==> src/rtl/mult_ssd_seq.sv <==
// Sequential shift-add multiplier with double-dabble BCD and 7-seg readout; done 3*WIDTH+1 cycles after start.
// start is sampled only in IDLE (ignored while busy, never queued); outputs are registered and hold between jobs.
module mult_ssd_seq #(
  parameter int WIDTH  = 8,
  parameter int DIGITS = 5,
  parameter int LZB    = 1
) (
  input  logic                  clk,
  input  logic                  rst,
  input  logic                  start,
  input  logic [WIDTH-1:0]      in1,
  input  logic [WIDTH-1:0]      in2,
  output logic                  busy,
  output logic                  done,
  output logic [2*WIDTH-1:0]    product,
  output logic                  overflow,
  output logic [7*DIGITS-1:0]   dig
);

  localparam int PW = 2 * WIDTH;
  // 0.3 underestimates log10(2) by too little to matter for PW <= 32
  localparam int ND = (PW * 3) / 10 + 1;
  localparam int NB = (ND > DIGITS) ? ND : DIGITS;
  localparam int BW = 4 * NB;
  localparam int CW = 6;

  typedef enum logic [1:0] {
    S_IDLE,
    S_MULT,
    S_CONV,
    S_DONE
  } state_t;

  state_t               state_q, state_d;
  logic [CW-1:0]        cnt_q, cnt_d;
  logic [PW-1:0]        mcand_q, mcand_d;
  logic [WIDTH-1:0]     mplier_q, mplier_d;
  logic [PW-1:0]        acc_q, acc_d;
  logic [BW+PW-1:0]     sreg_q, sreg_d;
  logic [PW-1:0]        product_q, product_d;
  logic                 overflow_q, overflow_d;
  logic [7*DIGITS-1:0]  dig_q, dig_d;

  logic [BW+PW-1:0]     sreg_adj;
  logic                 ovf;
  logic                 nz;
  logic [3:0]           dgt;

  function automatic logic [6:0] seg7(input logic [3:0] d);
    case (d)
      4'd0:    seg7 = 7'b1000000;
      4'd1:    seg7 = 7'b1111001;
      4'd2:    seg7 = 7'b0100100;
      4'd3:    seg7 = 7'b0110000;
      4'd4:    seg7 = 7'b0011001;
      4'd5:    seg7 = 7'b0010010;
      4'd6:    seg7 = 7'b0000010;
      4'd7:    seg7 = 7'b1111000;
      4'd8:    seg7 = 7'b0000000;
      4'd9:    seg7 = 7'b0010000;
      default: seg7 = 7'b1111111;
    endcase
  endfunction

  always_comb begin
    state_d    = state_q;
    cnt_d      = cnt_q;
    mcand_d    = mcand_q;
    mplier_d   = mplier_q;
    acc_d      = acc_q;
    sreg_d     = sreg_q;
    product_d  = product_q;
    overflow_d = overflow_q;
    dig_d      = dig_q;
    sreg_adj   = sreg_q;
    ovf        = 1'b0;
    nz         = 1'b0;
    dgt        = 4'd0;

    case (state_q)
      S_IDLE: begin
        if (start) begin
          mcand_d  = {{WIDTH{1'b0}}, in1};
          mplier_d = in2;
          acc_d    = '0;
          cnt_d    = '0;
          state_d  = S_MULT;
        end
      end

      S_MULT: begin
        if (mplier_q[0]) acc_d = acc_q + mcand_q;
        mcand_d  = mcand_q << 1;
        mplier_d = mplier_q >> 1;
        cnt_d    = cnt_q + 6'd1;
        if (cnt_q == CW'(WIDTH - 1)) begin
          cnt_d   = '0;
          sreg_d  = {{BW{1'b0}}, acc_d};
          state_d = S_CONV;
        end
      end

      S_CONV: begin
        if (cnt_q != CW'(PW)) begin
          for (int j = 0; j < NB; j++) begin
            if (sreg_adj[PW+4*j +: 4] >= 4'd5)
              sreg_adj[PW+4*j +: 4] = sreg_adj[PW+4*j +: 4] + 4'd3;
          end
          sreg_d = sreg_adj << 1;
          cnt_d  = cnt_q + 6'd1;
        end else begin
          // Conversion finished last cycle; this cycle formats the display from the settled BCD.
          product_d = acc_q;
          for (int i = DIGITS; i < NB; i++) begin
            if (sreg_q[PW+4*i +: 4] != 4'd0) ovf = 1'b1;
          end
          overflow_d = ovf;
          for (int i = DIGITS - 1; i >= 0; i--) begin
            dgt = sreg_q[PW+4*i +: 4];
            if (dgt != 4'd0) nz = 1'b1;
            if (ovf)
              dig_d[7*i +: 7] = 7'b0111111;
            else if ((LZB != 0) && !nz && (i != 0))
              dig_d[7*i +: 7] = 7'b1111111;
            else
              dig_d[7*i +: 7] = seg7(dgt);
          end
          state_d = S_DONE;
        end
      end

      S_DONE: state_d = S_IDLE;

      default: state_d = S_IDLE;
    endcase
  end

  always_ff @(posedge clk) begin
    if (rst) begin
      state_q    <= S_IDLE;
      cnt_q      <= '0;
      mcand_q    <= '0;
      mplier_q   <= '0;
      acc_q      <= '0;
      sreg_q     <= '0;
      product_q  <= '0;
      overflow_q <= 1'b0;
      dig_q      <= '1;
    end else begin
      state_q    <= state_d;
      cnt_q      <= cnt_d;
      mcand_q    <= mcand_d;
      mplier_q   <= mplier_d;
      acc_q      <= acc_d;
      sreg_q     <= sreg_d;
      product_q  <= product_d;
      overflow_q <= overflow_d;
      dig_q      <= dig_d;
    end
  end

  assign busy     = (state_q != S_IDLE);
  assign done     = (state_q == S_DONE);
  assign product  = product_q;
  assign overflow = overflow_q;
  assign dig      = dig_q;

endmodule

==> config.mk <==
export PLATFORM = asap7
export DESIGN_NAME = mult_ssd_seq
export DESIGN_NICKNAME = d
export VERILOG_FILES = /design/src/rtl/mult_ssd_seq.sv
export SDC_FILE = /design/constraint.sdc
export NUM_CORES = 1
export LEC_CHECK = 0
export BUFFER_PORTS_ARGS = -buffer_cell BUFx2_ASAP7_75t_R
export CORE_AREA = 2 2 17.9 18.1
export CORNER = WC
export CTS_CLUSTER_SIZE = 16
export DETAILED_ROUTE_END_ITERATION = 16
export DIE_AREA = 0 0 19.9 20.1
export PLACE_DENSITY = 0.75
export SYNTH_ARGS = -nofsm -noshare
export SYNTH_HDL_FRONTEND = slang
export SYNTH_SLANG_ARGS = --single-unit
export TNS_END_PERCENT = 30
==> constraint.sdc <==
# times in ps, capacitances in fF
create_clock -name clk -period 660 [get_ports clk]
set_input_delay 165 -clock clk [delete_from_list [all_inputs] [get_ports clk]]
set_output_delay 165 -clock clk [all_outputs]
set_load 1 [all_outputs]
# Yosys cells after proc, flatten, opt, wreduce, memory -nomap -nowiden
# Memories as Yosys holds them, arrays and structs flattened. A register that Yosys moved wholly into a read port is not among the register bits.
# Index checks and enable logic that the tools add are counted.
# op_classes
add_sub_neg	7
n_lt_le_gt_ge	5
eq_ne	9
muxes	47
n_bitwise	1
reduce_logical	14
# op_table
cell	n
$mux W36	2
$pmux W36 S2	1
$pmux W16 S2	2
$mux W16	3
$mux W4	12
$mux W7	4
$ge A4 B3 Y1 const B	5
$mux W6	3
$pmux W6 S3	1
$add A16 B16 Y16	1
$add A4 B2 Y4 const B	4
$pmux W8 S2	1
$reduce_bool A4 Y1	4
$mux W1	12
$reduce_and A3 Y1	3
$mux W8	1
$ne A2 B2 Y1 const B	4
$pmux W2 S4	1
$add A6 B1 Y6 const B	1
$eq A6 B3 Y1 const B	1
$mux W2	3
$ne A6 B5 Y1 const B	1
$reduce_bool A2 Y1	3
$eq A2 B2 Y1 const B	2
7 further kinds	8
# totals
reg_bits	135
romBits	560
output_inout_bits	54
mem_count	5
# memory_table
memory	words	width	read_ports	rd_clocked_by_memory_dff	wr	line_no	source
(name not given)	16	7	1	1	0	50	case (d)
(name not given)	16	7	1	1	0	50	
(name not given)	16	7	1	1	0	50	
(name not given)	16	7	1	1	0	50	
(name not given)	16	7	1	1	0	50	

# Longest topological paths before layout
# Gate-level depths: netlist (run 1).
# depth
word_depth	14
depth_mapped	11

# Worst setup path after synthesis (run 1)
# OpenSTA, ideal clock, no wires.
# synth_timing
path_type	register to register
startpoint	register cnt_q[2]
endpoint	register with a tool-made name
setup_ps	27.6
arrival_ps	507.1
required_ps	632.4
slack_ps	125.3
stages_incl_launch_ff	11
n_path_buf	3
period_less_slack_ps	534.7
path_cell_list	DFFHQNx1 -> OR3x1 -> OR5x1 -> BUFx6f -> OA211x2 -> OA21x2 -> BUFx3 -> INVx1 -> AO21x1 -> AO32x1 -> BUFx2
# synth_lines
item	line_no	source
from (decl)	35	logic [CW-1:0] cnt_q, cnt_d;
from (signal assigned)	151	cnt_q <= cnt_d;

# Worst setup path after layout (run 1)
# layout_timing
startpoint	register cnt_q[1]
endpoint	register sreg_q[14]
# layout_between
elab_chain_cells	3
word_cells_on_any_way	5
# layout_rtl
item	line_no	source
$ne A6 B5 Y1 or $eq A6 B3 Y1 (tied branches)	104, 96	
$ne A2 B2 Y1 (no source line)	-	
$reduce_and A3 Y1 (no source line) *	-	
to (signal assigned)	155	sreg_q <= sreg_d;
to (decl)	39	logic [BW+PW-1:0] sreg_q, sreg_d;
# Every way passes the cells marked *; elsewhere a longest branch is shown, timed or not.
# A chain may end at the register's enable or synchronous reset.

==> results.toml, run 1 <==
[run_status]
run_status = "completed"

[layout]
multi_input_area_um2 = 75.9
layout.core_utilization_pct = 58.1
p_r_area_growth_vs_syn_pct = 7.25
fillerInstances = 1261
antenna-diode-count = 0
final-seq-area_um2 = 47.5
nets = 1100
proportion_of_layout_cells_with_a_drive_suffix_above_1_pct = 33.9
stdcell_count = 1211

[power]
p_int_mw = 0.356
max_vdd_drop_mv = 1.73
switching_power_mw = 0.130
power.share.clock_pct = 44.7
combinationalPowerShare_pct = 6.7
netSwitchingFraction_pct = 26.6
power_per_cell_area_nw_per_um2 = 3330
sequentialPowerShare_pct = 48.6
total_leakage_power_nw = 1950

[place]
placement.io_buffers = 71
placed_cells = 1179
globalplace.congestion = 0.574
detailedPlace.worstSlack_ps = 83.7
dp.final_hpwl_mm = 1.83

[timing]
fin_crit_sh_pct = 88.9
timing.max_slew.rel_slack_pct = 37.4
fmax_mhz = 1710
rsz0062_at_grt = "no"
setup_slack_ps = 73.6
drv_slew = 0
post-route-min-period_ps = 586
worst_setup_skew_after_layout_ps = 9.50
setup_viol = 0
setup-tns-final_ps = 0
report.final.hold_viol_count = 0
max_slew.worst_pin.slew_ps = 200

[detailed_routing]
detail-route-antenna-nets = 0
route.detailed.drc = 0
vias_per_cell = 7.67
m3_wirelength_mm = 1.17
vias_after_detailed_routing = 9286
route.final.wire_length_mm = 2.55
drt_first_pass_iters = 3
wl_m2_mm = 1.09
wl_per_cell_um = 2.11
m4WireLength_um = 263
detailedRoute.firstIterationViolations = 285

[die]
die-area_um2 = 400
design.portCount = 73
initial_cell_density_of_the_core_pct = 54.2
dieHeight_um = 20.1
core_um2 = 252
rows = 59
die-width_um = 19.9

[synthesis]
share_of_the_synthesized_area_in_the_top_cell_type_pct = 34.8
number_of_distinct_standard_cells_referenced_by_the_synthesized_netlist = 43
synth_top_flop_cell = "DFFHQNx1_ASAP7_75t_R"
synth_area_per_cell_um2 = 0.127
main_combinational_cell_family_by_area_after_synthesis = "compound AO/OA/AOI/OAI gates"
yosys_warns = 1
synthTopCellsByArea = "DFFHQNx1_ASAP7_75t_R (35%), NAND2x1_ASAP7_75t_R (6.0%), AO21x1_ASAP7_75t_R (5.7%)"
post_synth_xor_area_fraction_pct = 4.93
yosys.cell_count.top_type = "DFFHQNx1_ASAP7_75t_R"
synth.cell_area_um2 = 137
synth_simple_gate_area_share_pct = 19.6
netlist_top_cells_count = "DFFHQNx1_ASAP7_75t_R (163), INVx1_ASAP7_75t_R (103), BUFx2_ASAP7_75t_R (98)"
post_synth_inst_count = 1072
async_flop_share_pct = 0
synth_fp_nets = 1092
register_bit_total_from_synthesis = 163
synth.largest_area_cell = "DFFHQNx1_ASAP7_75t_R"
synth_sequential_area_ratio_pct = 34.8
synth_compound_area_share_pct = 30.0
synthAdderAreaFrac_pct = 1.01

[critical_path]
worst-endpoint-required_ps = 760
timing.critical_path.fanout_max = 20
setup.worst_path.class = "flop to flop"
startpoint_type = "flop"
ff2ff_setup_slack_ps = 74
end_kind = "flop"
cp_data_arrival_time_ps = 686

[clocking]
clkTransAtPathRegs_ps = 28
cts_setup_buffers = 0
cts_tree = "done"
h_tree_levels = 4
numCtsBuffers = 17
cts_hold_buffers = 0
cts_buffer_depth = 2
cts.root.buffer_cell = "BUFx4_ASAP7_75t_R"
worst_skew_pair.late_latency_ps = 126
postCtsResizedCells = 0
clock_sink_count = 163

[grt]
first_pass_grt_wire_length_mm = 4.09
grt-ovfl-total = 0
number_of_global_route_vias_before_repair = 8129
grt_usage_pct = 7.59
grt_max_degree = 41

[worst_hold_path]
worst_hold_path_type = "flop to flop"

[job]
count_of_max_cap_constraint_violations = 0
==> final cells by class <==
type	instances	share of cell area, %
repair buffers	96	4.86
clock inverters	14	2.54
tie cells	1	0.0299
well taps	118	2.35
multi-input cells	693	51.8
clock buffers	18	2.60
flip-flops and latches	163	32.5
inverters	108	3.38
==> layout by cell type, fill, tap and decap left out, drive strengths merged <==
cell type,n
DFFHQN,163
BUF,114
INV,112
NAND2,93
AO21,89
OA211,63
OR3,46
OA21,46
AND2,43
AO22,33
NOR2,31
OAI21,28
AOI211,28
AND3,27
XNOR2,23
OR2,22
XOR2,19
OAI22,17
AOI21,15
OR4,13
CKINVDC,10
AND4,9
MAJ,9
AO221,8
AO32,8
OA22,5
AND5,4
OR5,3
AO211,3
AOI221,3
NOR3,1
OA222,1
NAND3,1
AOI22,1
FA,1
TIELO,1
==> worst paths after layout <==
check                                    to         from  depth (start not counted)
worst min-delay path            mplier_q[4]  mplier_q[4]                          1
worst min register to register  mplier_q[4]  mplier_q[4]                          1
worst max register to register   sreg_q[14]     cnt_q[1]                          7
worst max-delay path             sreg_q[14]     cnt_q[1]                          7
==> through the flow <==
step,total power [mW],hold slack [ps],instance area (um2)
6_report,0.488,84.1,146
5_1_grt,0.499,86.4,146
4_1_cts,0.490,85.0,146
3_5_place_dp,0.278,83.9,139
3_3_place_gp,0.278,83.8,139
2_1_floorplan,0.274,81.0,137
==> power by group through the flow <==
stage / registers [mW] / clock network, mW / logic (mW)
6_report: 0.237 / 0.218 / 0.0325
5_1_grt: 0.238 / 0.227 / 0.0342
2_1_floorplan: 0.244 / 0 / 0.0307
3_5_place_dp: 0.246 / 0 / 0.0325
3_3_place_gp: 0.246 / 0 / 0.0324
4_1_cts: 0.238 / 0.220 / 0.0326
==> cells by family after synthesis <==
kind of cell | Yosys count
buffers and inverters | 215
AOI/OAI and AO/OA | 348
xor gates and xnor gates | 42
and+or+nand+nor | 293
DFF | 163
adders and majority gates | 10
other | 1
==> per-layer routing <==
layer / track usage (%) / part of all wire, %
M2: 19.4 / 43
M6: 0 / 0
M3: 14.1 / 46
M5: 1.40 / 1.3
M7: 0 / 0
M4: 2.19 / 10
==> worst max-delay path, stage by stage, from the launching register on <==
cell	delay (ps)
DFFHQNx1_ASAP7_75t_R	114
OR3x1_ASAP7_75t_R	68
OR5x1_ASAP7_75t_R	114
OA21x2_ASAP7_75t_R	61
BUFx2_ASAP7_75t_R	77
AO21x1_ASAP7_75t_R	52
OR3x1_ASAP7_75t_R	49
OAI21x1_ASAP7_75t_R	20
Note: power is estimated with default switching activity, not from simulation.
==> run 2: changes to the inputs <==
MAX_ROUTING_LAYER = M5   (was unset)
==> run 2 against run 1 <==
Net effect: combinational power about the same; core utilization decreased by 0.052 points; cell count unchanged; non-clock buffer count unchanged; critical endpoint unchanged; largest cell class unchanged.
==> results.toml, run 2 (same netlist as run 1, synthesis figures left out) <==
[timing]
post-route-min-period_ps = 586
timing.max_slew.rel_slack_pct = 38.0
setup-tns-final_ps = 0
setup_slack_ps = 73.5
rsz0062_at_grt = "no"
report.final.hold_viol_count = 0
setup_viol = 0
worst_setup_skew_after_layout_ps = 9.04
drv_slew = 0
fin_crit_sh_pct = 88.9
fmax_mhz = 1710
max_slew.worst_pin.slew_ps = 198

[detailed_routing]
vias_after_detailed_routing = 9225
detailedRoute.firstIterationViolations = 295
route.detailed.drc = 0
route.final.wire_length_mm = 2.53
wl_per_cell_um = 2.09
vias_per_cell = 7.62
drt_first_pass_iters = 4
detail-route-antenna-nets = 0

[grt]
global_route.peak_usage_layer = "M2"
first_pass_grt_wire_length_mm = 4.06
number_of_global_route_vias_before_repair = 8148
grtUsagem3_pct = 13.9
grt-ovfl-total = 0
grt_usage_pct = 9.84
grt_max_degree = 41
gr-usage-m4_pct = 2.23
globalRoutem2Util_pct = 19.2

[run_status]
run_status = "completed"

[critical_path]
reg2reg_to = "sreg_q[14]"
worst-endpoint-required_ps = 763
critical_path.n_buffers_inverters = 1
timing.reg2reg.worst_path_depth = 7
timing.critical_path.fanout_max = 20
regToRegStartpoint = "cnt_q[1]"
startpoint = "cnt_q[1]"
max_stage_delay_ps = 116
ff2ff_setup_slack_ps = 74
startpoint_type = "flop"
cpMaxStageDelayCell = "DFFHQNx1_ASAP7_75t_R"
timing.critical_path.cells = "OR3x1 -> OR5x1 -> OA21x2 -> BUFx2 -> AO21x1 -> OR3x1 -> OAI21x1"
cp_data_arrival_time_ps = 690
end_kind = "flop"
critPathTopFamily = "simple AND/OR/NAND/NOR gates"
critPathMostFrequentCell = "OR3x1_ASAP7_75t_R"
setup.worst_path.class = "flop to flop"

[layout]
stdcell_count = 1211
nets = 1100
layout_commonest_cell = "DFFHQNx1_ASAP7_75t_R"
p_r_area_growth_vs_syn_pct = 7.15
mostFrequentLayoutCells = "DFFHQNx1_ASAP7_75t_R (163), INVx1_ASAP7_75t_R (102), NAND2x1_ASAP7_75t_R (93)"
proportion_of_layout_cells_with_a_drive_suffix_above_1_pct = 33.9
antenna-diode-count = 0
layout.core_utilization_pct = 58.1

[power]
power_per_cell_area_nw_per_um2 = 3300
max_vdd_drop_mv = 1.58
total_power_mw = 0.483
total_leakage_power_nw = 1950

[clocking]
numCtsBuffers = 17
cts.root.buffer_cell = "BUFx4_ASAP7_75t_R"
h_tree_levels = 4
postCtsResizedCells = 0
cts_hold_buffers = 0
cts_setup_buffers = 0
clock_sink_count = 163
clkTransAtPathRegs_ps = 30
worst_skew_pair.late_latency_ps = 129
cts_buffer_depth = 2
cts_tree = "done"

[die]
initial_cell_density_of_the_core_pct = 54.2
design.portCount = 73
die-area_um2 = 400
die-width_um = 19.9
dieHeight_um = 20.1
core_um2 = 252
rows = 59

[place]
detailedPlace.worstSlack_ps = 81.7
placed_cells = 1179
placement.io_buffers = 71
globalplace.congestion = 0.620
dp.final_hpwl_mm = 1.82

[worst_hold_path]
worstHoldPathCells = 2
worstHoldEndpoint = "dig[15]"
worst_hold_path_type = "flop to flop"

[job]
count_of_max_cap_constraint_violations = 0
## run 2: cell types whose count changed in the layout (fill, tap and decap cells not counted), sizes merged
| cell | delta |
|---|---|
| BUF | -1 |
| CKINVDC | +1 |
## run 2: worst max path at each step
stage                            end  cells after the start
final                     sreg_q[14]                      7
after global routing      sreg_q[14]                      7
after CTS                 sreg_q[14]                      7
after detailed placement  sreg_q[14]                      7
after global placement    sreg_q[14]                      7
after floorplan                 flop                     10
## run 2: stage by stage
stage               hold slack, ps  cell area (um2)
floorplan                     81.0              137
global placement              83.7              139
detailed placement            83.6              139
CTS                           84.6              146
global route                  86.4              146
finish                        83.2              146
## run 2: worst min-delay path, stage by stage (launching register included)
cell	delay, ps
DFFHQNx1_ASAP7_75t_R	71
AO22x1_ASAP7_75t_R	32
NAND2x1_ASAP7_75t_R	11
## run 2: cell type report
cell class,instances,area (um2)
multi-input combinational,693,75.9
clock buffer,17,3.37
tap,118,3.44
clock inverter,15,4.02
inverter,108,4.96
timing repair buffer,96,7.12
fill,1297,106
tie,1,0.0437
sequential,163,47.5
## run 2: where the power goes
part	internal [mW]	total [mW]	switching, mW
Sequential	0.233	0.237	0.00385
Clock	0.101	0.213	0.112
Combinational	0.0133	0.0326	0.0178
Total	0.347	0.483	0.134
## run 2: per-layer routing
layer	wire length (um)	vias to the layer above
M5	45	0
M4	239	45
M2	1100	5001
M6	0	0
M1	-	3712
M3	1150	467
M7	0	-
==> run 3: changes to the inputs <==
CORE_AREA = 2 2 21.9 22.1   (was 2 2 17.9 18.1)
DIE_AREA = 0 0 23.9 24.1   (was 0 0 19.9 20.1)
PLACE_DENSITY = unset   (was 0.75)
==> run 3 against run 2 <==
Net effect: register-to-register slack improved by 3 ps; cell count rose by 2.5%; power rose by 2.5%; clock skew rose by 0.48 ps; global-route usage fell by 2.4 points; critical endpoint is now sreg_q[7].
==> results.toml, run 3 (same netlist as run 1, synthesis figures left out) <==
[timing]
worst_setup_skew_after_layout_ps = 9.52
holdWs_ps = 84.0
fin_crit_sh_pct = 88.4
max_slew.worst_pin.slew_ps = 210
rsz0062_at_grt = "no"
post-route-min-period_ps = 583
setup_viol = 0
drv_slew = 0
timing.max_slew.rel_slack_pct = 34.4
fmax_mhz = 1710
report.final.hold_viol_count = 0
setup-tns-final_ps = 0

[die]
die-width_um = 23.9
core_um2 = 391
dieHeight_um = 24.1
design.portCount = 73
initial_cell_density_of_the_core_pct = 35.0
die-area_um2 = 576
rows = 73

[layout]
antenna-diode-count = 0
layout_commonest_cell = "DFFHQNx1_ASAP7_75t_R"
fillerInstances = 1823
p_r_area_growth_vs_syn_pct = 8.05
nets = 1102
mostFrequentLayoutCells = "DFFHQNx1_ASAP7_75t_R (163), INVx1_ASAP7_75t_R (102), BUFx2_ASAP7_75t_R (94)"
proportion_of_layout_cells_with_a_drive_suffix_above_1_pct = 34.1

[critical_path]
startpoint_type = "flop"
timing.critical_path.fanout_max = 20
end_kind = "flop"
cp_data_arrival_time_ps = 688
worst-endpoint-required_ps = 765
setup.worst_path.class = "flop to flop"

[clocking]
h_tree_levels = 4
cts.root.buffer_cell = "BUFx4_ASAP7_75t_R"
cts_hold_buffers = 0
clkTransAtPathRegs_ps = 27
cts_tree = "done"
cts_buffer_depth = 2
cts_setup_buffers = 0
worst_skew_pair.late_latency_ps = 130
postCtsResizedCells = 0
numCtsBuffers = 17
clock_sink_count = 163

[place]
dp.final_hpwl_mm = 2.01
placement.io_buffers = 71
globalplace.congestion = 0.587

[power]
netSwitchingFraction_pct = 25.5
combinationalPowerShare_pct = 6.8
switching_power_mw = 0.126
total_leakage_power_nw = 1960
sequentialPowerShare_pct = 47.9
max_vdd_drop_mv = 1.45
p_int_mw = 0.367
total_power_mw = 0.495
power.share.clock_pct = 45.3
power_per_cell_area_nw_per_um2 = 3360

[run_status]
run_status = "completed"

[grt]
grt_usage_pct = 7.46
first_pass_grt_wire_length_mm = 4.32
grt_max_degree = 50
grt-ovfl-total = 0
number_of_global_route_vias_before_repair = 8357

[detailed_routing]
drt_first_pass_iters = 5
detailedRoute.firstIterationViolations = 200
vias_after_detailed_routing = 9216
vias_per_cell = 7.43
wl_per_cell_um = 2.22
route.final.wire_length_mm = 2.76
route.detailed.drc = 0
detail-route-antenna-nets = 0

[worst_hold_path]
worst_hold_path_type = "flop to flop"

[job]
count_of_max_cap_constraint_violations = 0
-- run 3: worst paths after layout --
path                   from         to  slack [ps]  cells after the start
setup / recovery   cnt_q[1]  sreg_q[7]          77                      7
hold / removal    sreg_q[4]  sreg_q[4]          84                      1
setup reg to reg   cnt_q[1]  sreg_q[7]          77                      7
hold reg to reg   sreg_q[4]  sreg_q[4]          84                      1
-- run 3: through the flow --
stage	instances	util, %	area [um2]	setup slack [ps]
2_1_floorplan	1072	-	137	125
3_3_place_gp	1209	35.8	140	90.9
3_5_place_dp	1209	35.8	140	84.6
4_1_cts	1241	37.8	148	81.3
5_1_grt	1241	37.8	148	62.6
6_report	1241	37.8	148	76.6
-- run 3: power groups by stage --
stage                     Clock, mW  Sequential [mW]  Combinational (mW)
after floorplan                   0            0.244              0.0307
after global placement            0            0.245              0.0336
after detailed placement          0            0.245              0.0336
after CTS                     0.228            0.237              0.0337
after global routing          0.236            0.237              0.0353
final                         0.224            0.237              0.0335
-- run 3: routing by layer --
layer  GRT usage, %  wire length (um)  vias to the layer above
M6                -                 0                        0
M3             11.2              1330                      376
M1                -                 -                     3716
M2             13.6              1180                     5062
M4             2.01               205                       62
M5             1.13                45                        0
M7                -                 0                        -
-- run 3: cell type report --
| type | instances | area [um2] | share of cell area, % |
|---|---|---|---|
| multi-input cells | 693 | 75.9 | 51.4 |
| flip-flops and latches | 163 | 47.5 | 32.2 |
| repair buffers | 98 | 7.33 | 4.97 |
| inverters | 108 | 4.96 | 3.36 |
| clock buffers | 20 | 4.32 | 2.92 |
| well taps | 146 | 4.26 | 2.89 |
| clock inverters | 12 | 3.27 | 2.21 |
| tie cells | 1 | 0.0437 | 0.0296 |
-- run 3: critical path: stages (launching register included) --
cell	delay [ps]
DFFHQNx1_ASAP7_75t_R	114
OR3x1_ASAP7_75t_R	67
OR5x1_ASAP7_75t_R	113
OA21x2_ASAP7_75t_R	59
BUFx2_ASAP7_75t_R	76
OR4x1_ASAP7_75t_R	73
NAND2x1_ASAP7_75t_R	22
AO21x1_ASAP7_75t_R	26
